`config.mk`:
```
export PLATFORM = asap7
export DESIGN_NAME = id_ex_pipe_stage
export DESIGN_NICKNAME = d
export VERILOG_FILES = /design/src/rtl/pipe_pkg.sv /design/src/rtl/pipe_slot.sv /design/src/rtl/id_ex_pipe_stage.sv
export SDC_FILE = /design/constraint.sdc
export NUM_CORES = 1
export LEC_CHECK = 0
export BUFFER_PORTS_ARGS = -buffer_cell BUFx2_ASAP7_75t_R
export CAP_MARGIN = 5
export CORE_UTILIZATION = 45
export CORNER = TC
export CTS_CLUSTER_DIAMETER = 5
export CTS_CLUSTER_SIZE = 8
export DETAILED_ROUTE_END_ITERATION = 16
export HOLD_SLACK_MARGIN = 12.0
export PLACE_DENSITY_LB_ADDON = 0.08
export SKIP_LAST_GASP = 1
export SLEW_MARGIN = 20
export SYNTH_ARGS = -nofsm -noshare
export SYNTH_HDL_FRONTEND = slang
export SYNTH_SLANG_ARGS = --single-unit
```
`constraint.sdc`:
```
# times in ps, capacitances in fF
create_clock -name clk -period 320 [get_ports clk]
set_clock_uncertainty 20 [all_clocks]
set_input_delay 32 -clock clk [delete_from_list [all_inputs] [get_ports clk]]
set_output_delay 32 -clock clk [all_outputs]
set_load 2 [all_outputs]
```
`src/rtl/pipe_pkg.sv`:
```
// Shared definitions for the ID->EX pipeline stage.
//   - Default payload widths (control and data fields).
//   - Bit offsets of every control signal inside the control word.
//   - Bit offsets of every data field inside the data word.
//   - CTRL_BUBBLE: the control word that turns a slot into a no-op.
package pipe_pkg;

  localparam int CTRL_W_DEF = 16;
  localparam int DATA_W_DEF = 154;

  // Control word bit positions.
  localparam int CTRL_REGWRITE     = 0;
  localparam int CTRL_BRANCH       = 1;
  localparam int CTRL_ALUSRC       = 2;
  localparam int CTRL_MEMWRITE     = 3;
  localparam int CTRL_MEMREAD      = 4;
  localparam int CTRL_LOADDIV_LSB  = 5;   // 7:5
  localparam int CTRL_STOREDIV_LSB = 8;   // 9:8
  localparam int CTRL_ALUOP_LSB    = 10;  // 11:10
  localparam int CTRL_MEMTOREG_LSB = 12;  // 13:12
  localparam int CTRL_REGDST_LSB   = 14;  // 15:14

  // Data word field LSBs, pc in the top 32 bits down to funct at bit 0.
  localparam int DATA_FUNCT_LSB   = 0;    // 6 bits
  localparam int DATA_SA_LSB      = 6;    // 5 bits
  localparam int DATA_RS_LSB      = 11;   // 5 bits
  localparam int DATA_RD_LSB      = 16;   // 5 bits
  localparam int DATA_RT_LSB      = 21;   // 5 bits
  localparam int DATA_IMM_LSB     = 26;   // 32 bits
  localparam int DATA_RT_DATA_LSB = 58;   // 32 bits
  localparam int DATA_RS_DATA_LSB = 90;   // 32 bits
  localparam int DATA_PC_LSB      = 122;  // 32 bits

  // All control bits low: no register write, no memory access, no branch.
  localparam logic [CTRL_W_DEF-1:0] CTRL_BUBBLE = '0;

endpackage

```
`src/rtl/pipe_slot.sv`:
```
// One pipeline slot: valid flag + control word + data word.
//   clk, rst_n : clock, synchronous active-low reset (clears everything)
//   load       : capture ld_ctrl/ld_data and mark the slot valid
//   clear      : drop the slot (valid=0, ctrl=bubble), data is held
//   ld_ctrl    : control word to capture
//   ld_data    : data word to capture
//   valid/ctrl/data : registered slot contents
// clear wins over load if both are asserted.
module pipe_slot
  import pipe_pkg::*;
#(
  parameter int CTRL_W = CTRL_W_DEF,
  parameter int DATA_W = DATA_W_DEF
) (
  input  logic              clk,
  input  logic              rst_n,
  input  logic              load,
  input  logic              clear,
  input  logic [CTRL_W-1:0] ld_ctrl,
  input  logic [DATA_W-1:0] ld_data,
  output logic              valid,
  output logic [CTRL_W-1:0] ctrl,
  output logic [DATA_W-1:0] data
);

  logic              valid_d, valid_q;
  logic [CTRL_W-1:0] ctrl_d,  ctrl_q;
  logic [DATA_W-1:0] data_d,  data_q;

  always_comb begin
    valid_d = valid_q;
    ctrl_d  = ctrl_q;
    data_d  = data_q;
    if (clear) begin
      valid_d = 1'b0;
      ctrl_d  = CTRL_W'(CTRL_BUBBLE);
    end else if (load) begin
      valid_d = 1'b1;
      ctrl_d  = ld_ctrl;
      data_d  = ld_data;
    end
  end

  always_ff @(posedge clk) begin
    if (!rst_n) begin
      valid_q <= 1'b0;
      ctrl_q  <= '0;
      data_q  <= '0;
    end else begin
      valid_q <= valid_d;
      ctrl_q  <= ctrl_d;
      data_q  <= data_d;
    end
  end

  assign valid = valid_q;
  assign ctrl  = ctrl_q;
  assign data  = data_q;

endmodule

```
`src/rtl/id_ex_pipe_stage.sv`:
```
// ID->EX pipeline stage register with handshake, flush and bubble insertion.
//   clk, rst_n          : clock, synchronous active-low reset
//   flush               : squash stage contents; nothing is accepted that cycle
//   in_valid/in_ready   : decode-side handshake
//   in_ctrl/in_data     : decode payload
//   out_valid/out_ready : EX-side handshake
//   out_ctrl            : registered control word, 0 whenever out_valid=0
//   out_data            : registered data word, held across bubbles
//   stall_cycles        : saturating count of cycles with out_valid && !out_ready
//
// Handshake: a payload moves across a port on every rising edge where that
// port's valid and ready are both high. valid never depends on ready on the
// same port; in_ready is low during reset and during flush.
//
// Build option PIPE_SKID_EN adds a second (skid) slot so that in_ready is
// registered-only (no combinational path from out_ready). Without it the stage
// holds a single slot and in_ready follows out_ready combinationally.
module id_ex_pipe_stage
  import pipe_pkg::*;
#(
  parameter int CTRL_W = CTRL_W_DEF,
  parameter int DATA_W = DATA_W_DEF,
  parameter int CNT_W  = 16
) (
  input  logic              clk,
  input  logic              rst_n,
  input  logic              flush,
  input  logic              in_valid,
  output logic              in_ready,
  input  logic [CTRL_W-1:0] in_ctrl,
  input  logic [DATA_W-1:0] in_data,
  output logic              out_valid,
  input  logic              out_ready,
  output logic [CTRL_W-1:0] out_ctrl,
  output logic [DATA_W-1:0] out_data,
  output logic [CNT_W-1:0]  stall_cycles
);

  logic              main_valid;
  logic              main_load, main_clear;
  logic [CTRL_W-1:0] main_ld_ctrl;
  logic [DATA_W-1:0] main_ld_data;
  logic              in_xfer, out_xfer;

  assign out_xfer = main_valid && out_ready;
  assign in_xfer  = in_valid && in_ready;

`ifdef PIPE_SKID_EN
  logic              skid_valid;
  logic              skid_load, skid_clear;
  logic [CTRL_W-1:0] skid_ctrl;
  logic [DATA_W-1:0] skid_data;

  assign in_ready = rst_n && !flush && !skid_valid;

  always_comb begin
    main_load    = 1'b0;
    main_clear   = 1'b0;
    main_ld_ctrl = in_ctrl;
    main_ld_data = in_data;
    skid_load    = 1'b0;
    skid_clear   = 1'b0;
    if (flush) begin
      main_clear = 1'b1;
      skid_clear = 1'b1;
    end else if (skid_valid) begin
      // in_ready is low here, so the only movement is skid -> main.
      if (out_xfer) begin
        main_load    = 1'b1;
        main_ld_ctrl = skid_ctrl;
        main_ld_data = skid_data;
        skid_clear   = 1'b1;
      end
    end else if (in_xfer) begin
      // Main is busy and not draining: park the new payload in the skid.
      if (main_valid && !out_ready) skid_load = 1'b1;
      else                          main_load = 1'b1;
    end else if (out_xfer) begin
      main_clear = 1'b1;
    end
  end

  pipe_slot #(.CTRL_W(CTRL_W), .DATA_W(DATA_W)) u_skid (
    .clk     (clk),
    .rst_n   (rst_n),
    .load    (skid_load),
    .clear   (skid_clear),
    .ld_ctrl (in_ctrl),
    .ld_data (in_data),
    .valid   (skid_valid),
    .ctrl    (skid_ctrl),
    .data    (skid_data)
  );
`else
  assign in_ready = rst_n && !flush && (!main_valid || out_ready);

  always_comb begin
    main_load    = 1'b0;
    main_clear   = 1'b0;
    main_ld_ctrl = in_ctrl;
    main_ld_data = in_data;
    if (flush)         main_clear = 1'b1;
    else if (in_xfer)  main_load  = 1'b1;  // also covers replace-on-drain
    else if (out_xfer) main_clear = 1'b1;  // bubble
  end
`endif

  pipe_slot #(.CTRL_W(CTRL_W), .DATA_W(DATA_W)) u_main (
    .clk     (clk),
    .rst_n   (rst_n),
    .load    (main_load),
    .clear   (main_clear),
    .ld_ctrl (main_ld_ctrl),
    .ld_data (main_ld_data),
    .valid   (main_valid),
    .ctrl    (out_ctrl),
    .data    (out_data)
  );

  assign out_valid = main_valid;

  // Stall counter: saturates at all-ones, survives flush.
  logic [CNT_W-1:0] stall_d, stall_q;

  always_comb begin
    stall_d = stall_q;
    if (main_valid && !out_ready && (stall_q != '1)) stall_d = stall_q + 1'b1;
  end

  always_ff @(posedge clk) begin
    if (!rst_n) stall_q <= '0;
    else        stall_q <= stall_d;
  end

  assign stall_cycles = stall_q;

endmodule

```
==> results of run 1 <==
power breakdown:
group / total, W / switching (W) / internal, W
clock network: 0.000574 / 0.000296 / 0.000278
logic: 0.000326 / 0.000130 / 0.000197
registers: 0.000756 / 0.0000229 / 0.000733
critical path: stages, from the launching register on:
cell	delay [ps]
DFFHQNx1	63
NOR2x1	25
OR4x1	44
BUFx6f	31
BUFx10	40
NAND2x1	20
OA211x2	29
BUFx2	19
metal layers:
layer  up-vias  track usage (%)  share of wire, %
M1        4583                -                 -
M2        5716            22.75                32
M3         816            19.54                48
M4         235            5.578                13
M5           0            5.772               6.8
M6           0                0                 0
M7           -                0                 0
cells by family after synthesis:
kind of cell | Yosys count
buf+inv | 254
simple gates | 211
compound gates | 197
flops | 187
final timing paths:
path                     endpoint       startpoint  cells after the start
setup / recovery  u_main.data[57]     u_main.valid                      7
setup reg to reg  u_main.data[57]     u_main.valid                      7
hold reg to reg   stall_cycles[2]  stall_cycles[2]                      1
hold / removal    u_main.data[59]      in_data[59]                      4
sequential cells by signal, indices dropped and copies added, names as in the netlist:
signal / flops
u_main.data: 154
u_main.valid: 1
stall_cycles: 16
u_main.ctrl: 16
area by class of cell:
| class | instances | area, µm² |
|---|---|---|
| clock buffer | 20 | 3.893 |
| clock inverter | 12 | 1.662 |
| fill | 1030 | 54.41 |
| inverter | 192 | 8.427 |
| multi-input combinational | 408 | 42.05 |
| sequential | 187 | 54.53 |
| tap | 114 | 3.324 |
| timing repair buffer | 970 | 71.88 |
what timing repair did:
action | in CTS | in global routing
endpoints found under the setup margin | 0 | 49
gates resized for setup | 0 | 3
hold endpoints to repair | 185 | 171
hold buffers | 266 | 319
through the flow:
step / worst slack (ps) / util [%] / TNS (ps) / hold slack (ps) / total power, W
2_1_floorplan: 41.25 / - / 0 / 17.08 / 0.0009014
3_3_place_gp: 26.76 / 57.20 / 0 / 36.04 / 0.0009800
3_5_place_dp: 22.45 / 57.20 / 0 / 37.62 / 0.0009808
4_1_cts: 8.226 / 67.59 / 0 / -45.16 / 0.001585
5_1_grt: -13.07 / 77.34 / -257.6 / -13.52 / 0.001692
6_report: -4.544 / 77.34 / -13.64 / -9.269 / 0.001656
layout by cell type, fill, tap and decap left out, types with 4 or more instances in the layout:
cell type / n
OR2x2: 4
AO21x1: 5
BUFx3: 15
OA211x2: 177
BUFx10: 21
NAND2x1: 172
INVx1: 191
DFFHQNx1: 187
OR4x1: 7
INVx8: 4
AOI21x1: 6
OR3x1: 5
BUFx2: 946
AND3x1: 7
INVx5: 4
BUFx6f: 5
OAI21x1: 4
==> flow_metrics.env, run 1 <==
export IMPL_status="finished with violations"
export IMPL_violations="hold timing, setup timing"
export IMPL_clkLatencyLatePin_ps=88
export IMPL_synthArstFlopShare_pct=0
export IMPL_drtAntennaViolNets=0
export IMPL_final_cells=1903
export IMPL_tritoncts="done"
export IMPL_global_route_overflow_total=0
export IMPL_period_share_pct=101.4
export IMPL_route_m4_wl_um=448
export IMPL_drive_gt1_share_pct=66.63
export IMPL_ys_ff_latch=187
export IMPL_syn_area_um2=110.2
export IMPL_fmax_ghz=3.081
export IMPL_vdd_drop_max_mv=4.083
export IMPL_grt_setup_unrepaired="yes"
export IMPL_io_pins=363
export IMPL_whs_ps=-9.269
export IMPL_hold_path_class="in -> reg"
export IMPL_hold_violations=40
export IMPL_crit_arrival_ps=377
export IMPL_via_count=11350
export IMPL_cts_clk_slew_worst_paths_ps=20
export IMPL_slew_headroom_pct=42.84
export IMPL_clkSinkCount=187
export IMPL_dpl_instance_area_um2=137.4
export IMPL_yosys_top_cells_count="191 x INVx1, 187 x DFFHQNx1, 177 x OA211x2"
export IMPL_die_height_um=17.65
export IMPL_yosysTopAreaCell="DFFHQNx1"
export IMPL_period_needed_ps=324.5
export IMPL_seq_area_frac_synth_pct=49.47
export IMPL_reg2reg_slack_ps=-5
export IMPL_nets=1951
export IMPL_dieWidth_um=17.65
export IMPL_postSynthCellCount=849
export IMPL_wirelength_um=3429
export IMPL_synthAdderAreaFrac_pct=0
export IMPL_start_kind="flop"
export IMPL_routedWlPerCell_um=1.802
export IMPL_total_leakage_power_nw=182.3
export IMPL_dr_pass1_iters=4
export IMPL_clock_path_buffers=2
export IMPL_synth_xor_area_share_pct=0
export IMPL_wl_m2_um=1089
export IMPL_post_dp_hpwl_um=1964
export IMPL_gr_usage_all_layers_pct=10.80
export IMPL_cts_buffers=17
export IMPL_initial_core_util_pct=45.89
export IMPL_end_kind="flop"
export IMPL_final_area_um2=185.8
export IMPL_grt_pass1_wl_um=4334
export IMPL_drtIter0Drc=227
export IMPL_synth_flop_cell="DFFHQNx1"
export IMPL_fin_ws_ps=-4.544
export IMPL_rows=57
export IMPL_routed_via_density=5.964
export IMPL_synth_top_area_share_pct=49.47
export IMPL_h_tree_depth=4
export IMPL_cts_setup_buffers=0
export IMPL_synth_area_leaders="DFFHQNx1 49%, OA211x2 19%, NAND2x1 14%, INVx1 7.6%, BUFx2 2.6%"
export IMPL_yosysWarnings=1
export IMPL_critPathMaxFanout=39
export IMPL_tightest_slew_ps=182.9
export IMPL_critical_path_class="reg -> reg"
export IMPL_yosysMostFrequentCell="INVx1"
export IMPL_yosys_area_share_simple_pct=17.29
export IMPL_p_per_area_mw_per_mm2=8914
export IMPL_setup_viol=8
export IMPL_mappedNetlistNets=1024
export IMPL_fp_coreArea_um2=240.2
export IMPL_grt_max_degree=75
export IMPL_gp_congestion=0.5656
export IMPL_grt_pass1_vias=9324
export IMPL_die_area_um2=311.5
export IMPL_antenna_cells=0
export IMPL_io_buffers=362
export IMPL_cts_root_buf="BUFx4"
export IMPL_synth_comb_area_leader="compound AO/OA/AOI/OAI gates"
export IMPL_drc=0
export IMPL_synth_compound_area_share_pct=20.86
export IMPL_cap_viol_max_count=0
export IMPL_wl_m3_um=1656
export IMPL_areaGrowthSynthToFinish_pct=68.53
export IMPL_worstPathRequired_ps=373
export IMPL_placedCellCount=1286
export IMPL_slew_viol_final=0
export IMPL_syn_avg_cell_area_um2=0.1298
export IMPL_synth_distinct_cells=29
(Power assumes the default switching activity.)
==> inputs of run 2 (changes only) <==
--- a/config.mk
+++ b/config.mk
@@ -7,7 +7,7 @@
 export LEC_CHECK = 0
 export BUFFER_PORTS_ARGS = -buffer_cell BUFx2_ASAP7_75t_R
 export CAP_MARGIN = 5
-export CORE_UTILIZATION = 45
+export CORE_UTILIZATION = 50
 export CORNER = TC
 export CTS_CLUSTER_DIAMETER = 5
 export CTS_CLUSTER_SIZE = 8
==> run 2 against run 1 <==
The run still ends with hold timing, setup timing unresolved. Power is 0.56% higher. Global-route usage grew 1.5 points. Register-to-register slack about the same. Cell area down 0.15%. Maximum frequency increased by 0.27%. Highest routed layer unchanged.
==> flow_metrics.env, run 2 (synthesis gave the netlist of run 1 again) <==
export IMPL_status="finished with violations"
export IMPL_violations="hold timing, setup timing"
export IMPL_cts_root_buf="BUFx4"
export IMPL_slew_viol_final=0
export IMPL_antenna_cells=0
export IMPL_gp_congestion=0.5583
export IMPL_period_share_pct=101.1
export IMPL_dpl_instance_area_um2=137.0
export IMPL_io_pins=363
export IMPL_setup_tns_ps=-3.666
export IMPL_gr_usage_all_layers_pct=12.26
export IMPL_clkSinkCount=187
export IMPL_setup_viol=1
export IMPL_total_leakage_power_nw=184.0
export IMPL_die_area_um2=283.8
export IMPL_drtAntennaViolNets=0
export IMPL_worstPathRequired_ps=371
export IMPL_largest_reg_flops=154
export IMPL_cts_clk_slew_worst_paths_ps=18
export IMPL_wirelength_um=3841
export IMPL_whs_ps=-7.031
export IMPL_final_cell_mix="940 x BUFx2, 191 x INVx1, 187 x DFFHQNx1"
export IMPL_final_fill_count=777
export IMPL_initial_core_util_pct=51.09
export IMPL_via_count=12010
export IMPL_final_cells=1891
export IMPL_critPathMaxFanout=42
export IMPL_worst_path_max_delay_cell="DFFHQNx1"
export IMPL_fp_coreArea_um2=215.7
export IMPL_critPathBufInv=3
export IMPL_placedCellCount=1278
export IMPL_period_needed_ps=323.7
export IMPL_fmax_ghz=3.090
export IMPL_hold_violations=4
export IMPL_end_kind="flop"
export IMPL_drtIter0Drc=353
export IMPL_vdd_drop_max_mv=4.609
export IMPL_drc=0
export IMPL_die_height_um=16.85
export IMPL_nets=1945
export IMPL_start_kind="flop"
export IMPL_critPathMostFrequentCell="BUFx6f"
export IMPL_grt_max_degree=106
export IMPL_p_per_area_mw_per_mm2=8977
export IMPL_critical_path_class="reg -> reg"
export IMPL_crit_arrival_ps=375
export IMPL_areaGrowthSynthToFinish_pct=68.28
export IMPL_tightest_slew_ps=204.7
export IMPL_clkLatencyLatePin_ps=87
export IMPL_grt_pass1_wl_um=4481
export IMPL_routed_via_density=6.351
export IMPL_worstPathCellList="NOR2x1 > OR4x1 > BUFx6f > BUFx6f > NAND2x1 > OA211x2 > BUFx2"
export IMPL_cpLargestDelayFamily="simple AND/OR/NAND/NOR gates"
export IMPL_global_route_overflow_total=0
export IMPL_post_dp_hpwl_um=1942
export IMPL_final_area_um2=185.5
export IMPL_rows=54
export IMPL_fin_ws_ps=-3.666
export IMPL_routedWlPerCell_um=2.031
export IMPL_hold_path_class="in -> reg"
export IMPL_cts_buffers=17
export IMPL_clock_path_buffers=2
export IMPL_io_buffers=362
export IMPL_dieWidth_um=16.85
export IMPL_slew_headroom_pct=36.04
export IMPL_h_tree_depth=4
export IMPL_dp_slack_ps=18.94
export IMPL_critPathMaxStageDelay_ps=58
export IMPL_cap_viol_max_count=0
export IMPL_grt_pass1_vias=9427
export IMPL_dr_pass1_iters=4
export IMPL_tritoncts="done"
export IMPL_drive_gt1_share_pct=66.52
export IMPL_final_common_cell="BUFx2"
## run 2: changes by cell type in the layout (fill, tap and decap cells not counted), sizes merged
cell | previous run | this run
BUF | 990 | 984
CKINVDC | 1 | 3
INV | 203 | 201
## run 2: worst reg2reg max path, delay by kind of cell (launching register included)
family | cells | stage delay (ps)
AND/OR/NAND/NOR | 3 | 108
buffers and inverters | 3 | 92
AO/OA/AOI/OAI | 1 | 31
flip-flops | 1 | 58
## run 2: stage by stage
| stage | power (W) | util, % |
|---|---|---|
| floorplan | 0.0009014 | - |
| global placement | 0.0009785 | 63.50 |
| detailed placement | 0.0009799 | 63.50 |
| CTS | 0.001581 | 75.13 |
| global route | 0.001694 | 85.98 |
| finish | 0.001665 | 85.98 |
## run 2: final timing paths
kind / start / endpoint / slack, ps / cells past startpoint
max reg2reg: u_main.valid / u_main.data[75] / -4 / 7
max: u_main.valid / u_main.data[75] / -4 / 7
min: flush / u_main.valid / -7 / 4
min reg2reg: stall_cycles[2] / stall_cycles[2] / 37 / 1
## run 2: cell type report
cell class / count / area, µm² / share of cell area, %
Clock buffer: 20 / 3.893 / 2.099
Clock inverter: 12 / 2.027 / 1.093
Inverter: 192 / 8.427 / 4.543
Multi-Input combinational cell: 408 / 42.05 / 22.67
Sequential cell: 187 / 54.53 / 29.40
Tap cell: 108 / 3.149 / 1.698
Timing Repair Buffer: 964 / 71.41 / 38.50
## run 2: per-layer routing
layer | vias up | wire length (µm) | GRT usage, %
M3 | 1065 | 1980 | 22.81
M2 | 6142 | 1120 | 25.47
M7 | - | 0 | 0
M6 | 0 | 0 | 0
M4 | 232 | 530 | 6.095
M1 | 4571 | - | -
M5 | 0 | 210 | 6.255
## run 2: power breakdown
group | internal, W | switching (W) | leakage, nW
clock network | 0.000278 | 0.000299 | 7.68
registers | 0.000733 | 0.0000245 | 41.6
logic | 0.000195 | 0.000135 | 135
total | 0.00121 | 0.000458 | 184
## run 2: timing repair
item                                   4_1_cts  5_1_grt
hold buffers                               263      316
endpoints found under the hold margin      185      171
setup endpoints to repair                    0       49
setup buffers                                0        2
gates resized for setup                      0        4
==> inputs of run 3 (changes only) <==
==> constraint.sdc (replaced) <==
# times in ps, capacitances in fF
create_clock -name clk -period 320 [get_ports clk]
set_clock_uncertainty 20 [all_clocks]
set_input_delay 16 -clock clk [delete_from_list [all_inputs] [get_ports clk]]
set_output_delay 16 -clock clk [all_outputs]
set_load 2 [all_outputs]
==> run 3 against run 2 <==
The flow still finishes with violations (hold timing, setup timing). Register-to-register slack gained 3 ps. Largest cell class unchanged. Sequential power is essentially flat. Via count grew 0.42%. Maximum frequency grew 0.96%. Combinational power is essentially flat. Global-route usage shrank 0.069 points. Clock power grew 20%. Largest power group unchanged. Count of clock-buffer cells in the layout grew 5. Critical path type unchanged.
==> flow_metrics.env, run 3 (synthesis gave the netlist of run 1 again) <==
export IMPL_grt_setup_unrepaired="yes"
export IMPL_gp_congestion=0.5578
export IMPL_routedWlPerCell_um=2.077
export IMPL_cts_buffers=17
export IMPL_dr_pass1_iters=4
export IMPL_fp_coreArea_um2=215.7
export IMPL_clock_path_buffers=2
export IMPL_grt_max_degree=100
export IMPL_final_cells=1891
export IMPL_r2r_start="u_main.valid"
export IMPL_h_tree_depth=4
export IMPL_min_to="u_main.data[92]"
export IMPL_critical_path_class="reg -> reg"
export IMPL_placedCellCount=1278
export IMPL_dieWidth_um=16.85
export IMPL_slew_headroom_pct=27.23
export IMPL_largest_reg_flops=154
export IMPL_io_pins=363
export IMPL_p_per_area_mw_per_mm2=9567
export IMPL_wl_m3_um=2005
export IMPL_rows=54
export IMPL_nets=1945
export IMPL_antenna_cells=0
export IMPL_fin_ws_ps=-0.5748
export IMPL_end_kind="flop"
export IMPL_io_buffers=362
export IMPL_tightest_slew_ps=232.9
export IMPL_crit_arrival_ps=376
export IMPL_worstPathRequired_ps=376
export IMPL_reg2reg_slack_ps=-0.6
export IMPL_hold_path_class="in -> reg"
export IMPL_cts_root_buf="BUFx4"
export IMPL_worstPathCellList="NOR2x1 > OR4x1 > BUFx6f > BUFx6f > NAND2x1 > OA211x2 > BUFx2"
export IMPL_cts_clk_slew_worst_paths_ps=21
export IMPL_gr_usage_all_layers_pct=12.19
export IMPL_areaGrowthSynthToFinish_pct=69.34
export IMPL_final_common_cell="BUFx2"
export IMPL_drtAntennaViolNets=0
export IMPL_min_from="in_data[92]"
export IMPL_drtIter0Drc=250
export IMPL_routed_via_density=6.378
export IMPL_grt_pass1_wl_um=4498
export IMPL_fmax_ghz=3.119
export IMPL_global_route_overflow_total=0
export IMPL_tritoncts="done"
export IMPL_critPathMaxStageDelay_ps=63
export IMPL_die_area_um2=283.8
export IMPL_final_fill_count=701
export IMPL_violations="hold timing, setup timing"
export IMPL_clkLatencyLatePin_ps=87
export IMPL_holdPathStages=4
export IMPL_via_count=12060
export IMPL_vdd_drop_max_mv=4.696
export IMPL_status="finished with violations"
export IMPL_cap_viol_max_count=0
export IMPL_dp_slack_ps=21.14
export IMPL_critPathMostFrequentCell="BUFx6f"
export IMPL_clkSinkCount=187
export IMPL_route_m4_wl_um=547
export IMPL_grt_pass1_vias=9623
export IMPL_post_dp_hpwl_um=1930
export IMPL_hold_violations=111
export IMPL_whs_ps=-24.57
export IMPL_worst_path_max_delay_cell="DFFHQNx1"
export IMPL_setup_tns_ps=-0.5748
export IMPL_die_height_um=16.85
export IMPL_start_kind="flop"
export IMPL_drc=0
export IMPL_wl_m2_um=1133
export IMPL_slew_viol_final=0
export IMPL_total_power_w=0.001786
export IMPL_critPathMaxFanout=46
export IMPL_initial_core_util_pct=51.09
export IMPL_drive_gt1_share_pct=66.52
export IMPL_final_cell_mix="943 x BUFx2, 191 x INVx1, 187 x DFFHQNx1"
export IMPL_period_needed_ps=320.6
export IMPL_wirelength_um=3928
export IMPL_total_leakage_power_nw=181.1
export IMPL_r2r_end="u_main.data[129]"
export IMPL_r2r_cells=7
export IMPL_period_share_pct=100.2
export IMPL_setup_viol=1
-- run 3: changes by cell type in the layout (fill, tap and decap cells not counted) --
cell,before,now
CKINVDCx6p67,0,2
INVx5,3,1
CKINVDCx5p33,2,0
BUFx3,13,14
BUFx2,940,943
BUFx4f,2,0
INVx6,4,1
BUFx6f,8,7
INVx3,1,2
BUFx24,0,5
CKINVDCx8,1,0
BUFx10,19,18
-- run 3: critical path, delay by kind of cell (launching register included) --
family | cells | cell delay, ps
buf+inv | 3 | 90
compound gates | 1 | 29
flops | 1 | 63
simple gates | 3 | 93
-- run 3: final cells by class --
| cell class | instances | area (µm²) | area share [%] |
|---|---|---|---|
| Timing Repair Buffer | 964 | 71.31 | 38.21 |
| Multi-Input combinational cell | 408 | 42.05 | 22.53 |
| Clock buffer | 25 | 5.905 | 3.164 |
| Sequential cell | 187 | 54.53 | 29.21 |
| Tap cell | 108 | 3.149 | 1.687 |
| Inverter | 192 | 8.427 | 4.515 |
| Clock inverter | 7 | 1.283 | 0.6874 |
-- run 3: through the flow --
step                hold WS, ps  utilization [%]  cell area [µm²]
detailed placement        25.22            63.47            136.9
CTS                      -59.75            75.69            163.3
global route             -29.48            86.52            186.7
global placement          25.23            63.47            136.9
finish                   -24.57            86.52            186.7
floorplan                 1.084                -            110.2
-- run 3: what timing repair did --
action,in CTS,in global routing
setup buffers,0,1
setup endpoints to repair,0,11
gates resized for setup,0,3
hold endpoints to repair,187,171
hold buffers,263,317
-- run 3: worst max-delay path by stage --
stage	startpoint	endpoint	depth (start not counted)
after floorplan	stall_cycles[3]	stall_cycles[11]	6
after global placement	u_main.valid	u_main.data[49]	6
after detailed placement	u_main.valid	u_main.data[52]	6
after CTS	stall_cycles[2]	stall_cycles[1]	5
after global routing	u_main.valid	u_main.ctrl[0]	7
final	u_main.valid	u_main.data[129]	7
-- run 3: metal layers --
layer / GRT usage (%) / up-vias / share of wire, %
M1: - / 4571 / -
M2: 25.11 / 6132 / 29
M3: 23.03 / 1094 / 51
M4: 6.511 / 262 / 14
M5: 5.524 / 2 / 6.1
M6: 0 / 0 / 0
M7: 0 / - / 0
-- run 3: report_power, final --
| part | total, W | internal [W] | switching [W] |
|---|---|---|---|
| Clock | 0.000695 | 0.000409 | 0.000286 |
| Sequential | 0.000757 | 0.000733 | 0.0000243 |
| Combinational | 0.000333 | 0.000197 | 0.000136 |
| Total | 0.00179 | 0.00134 | 0.000446 |
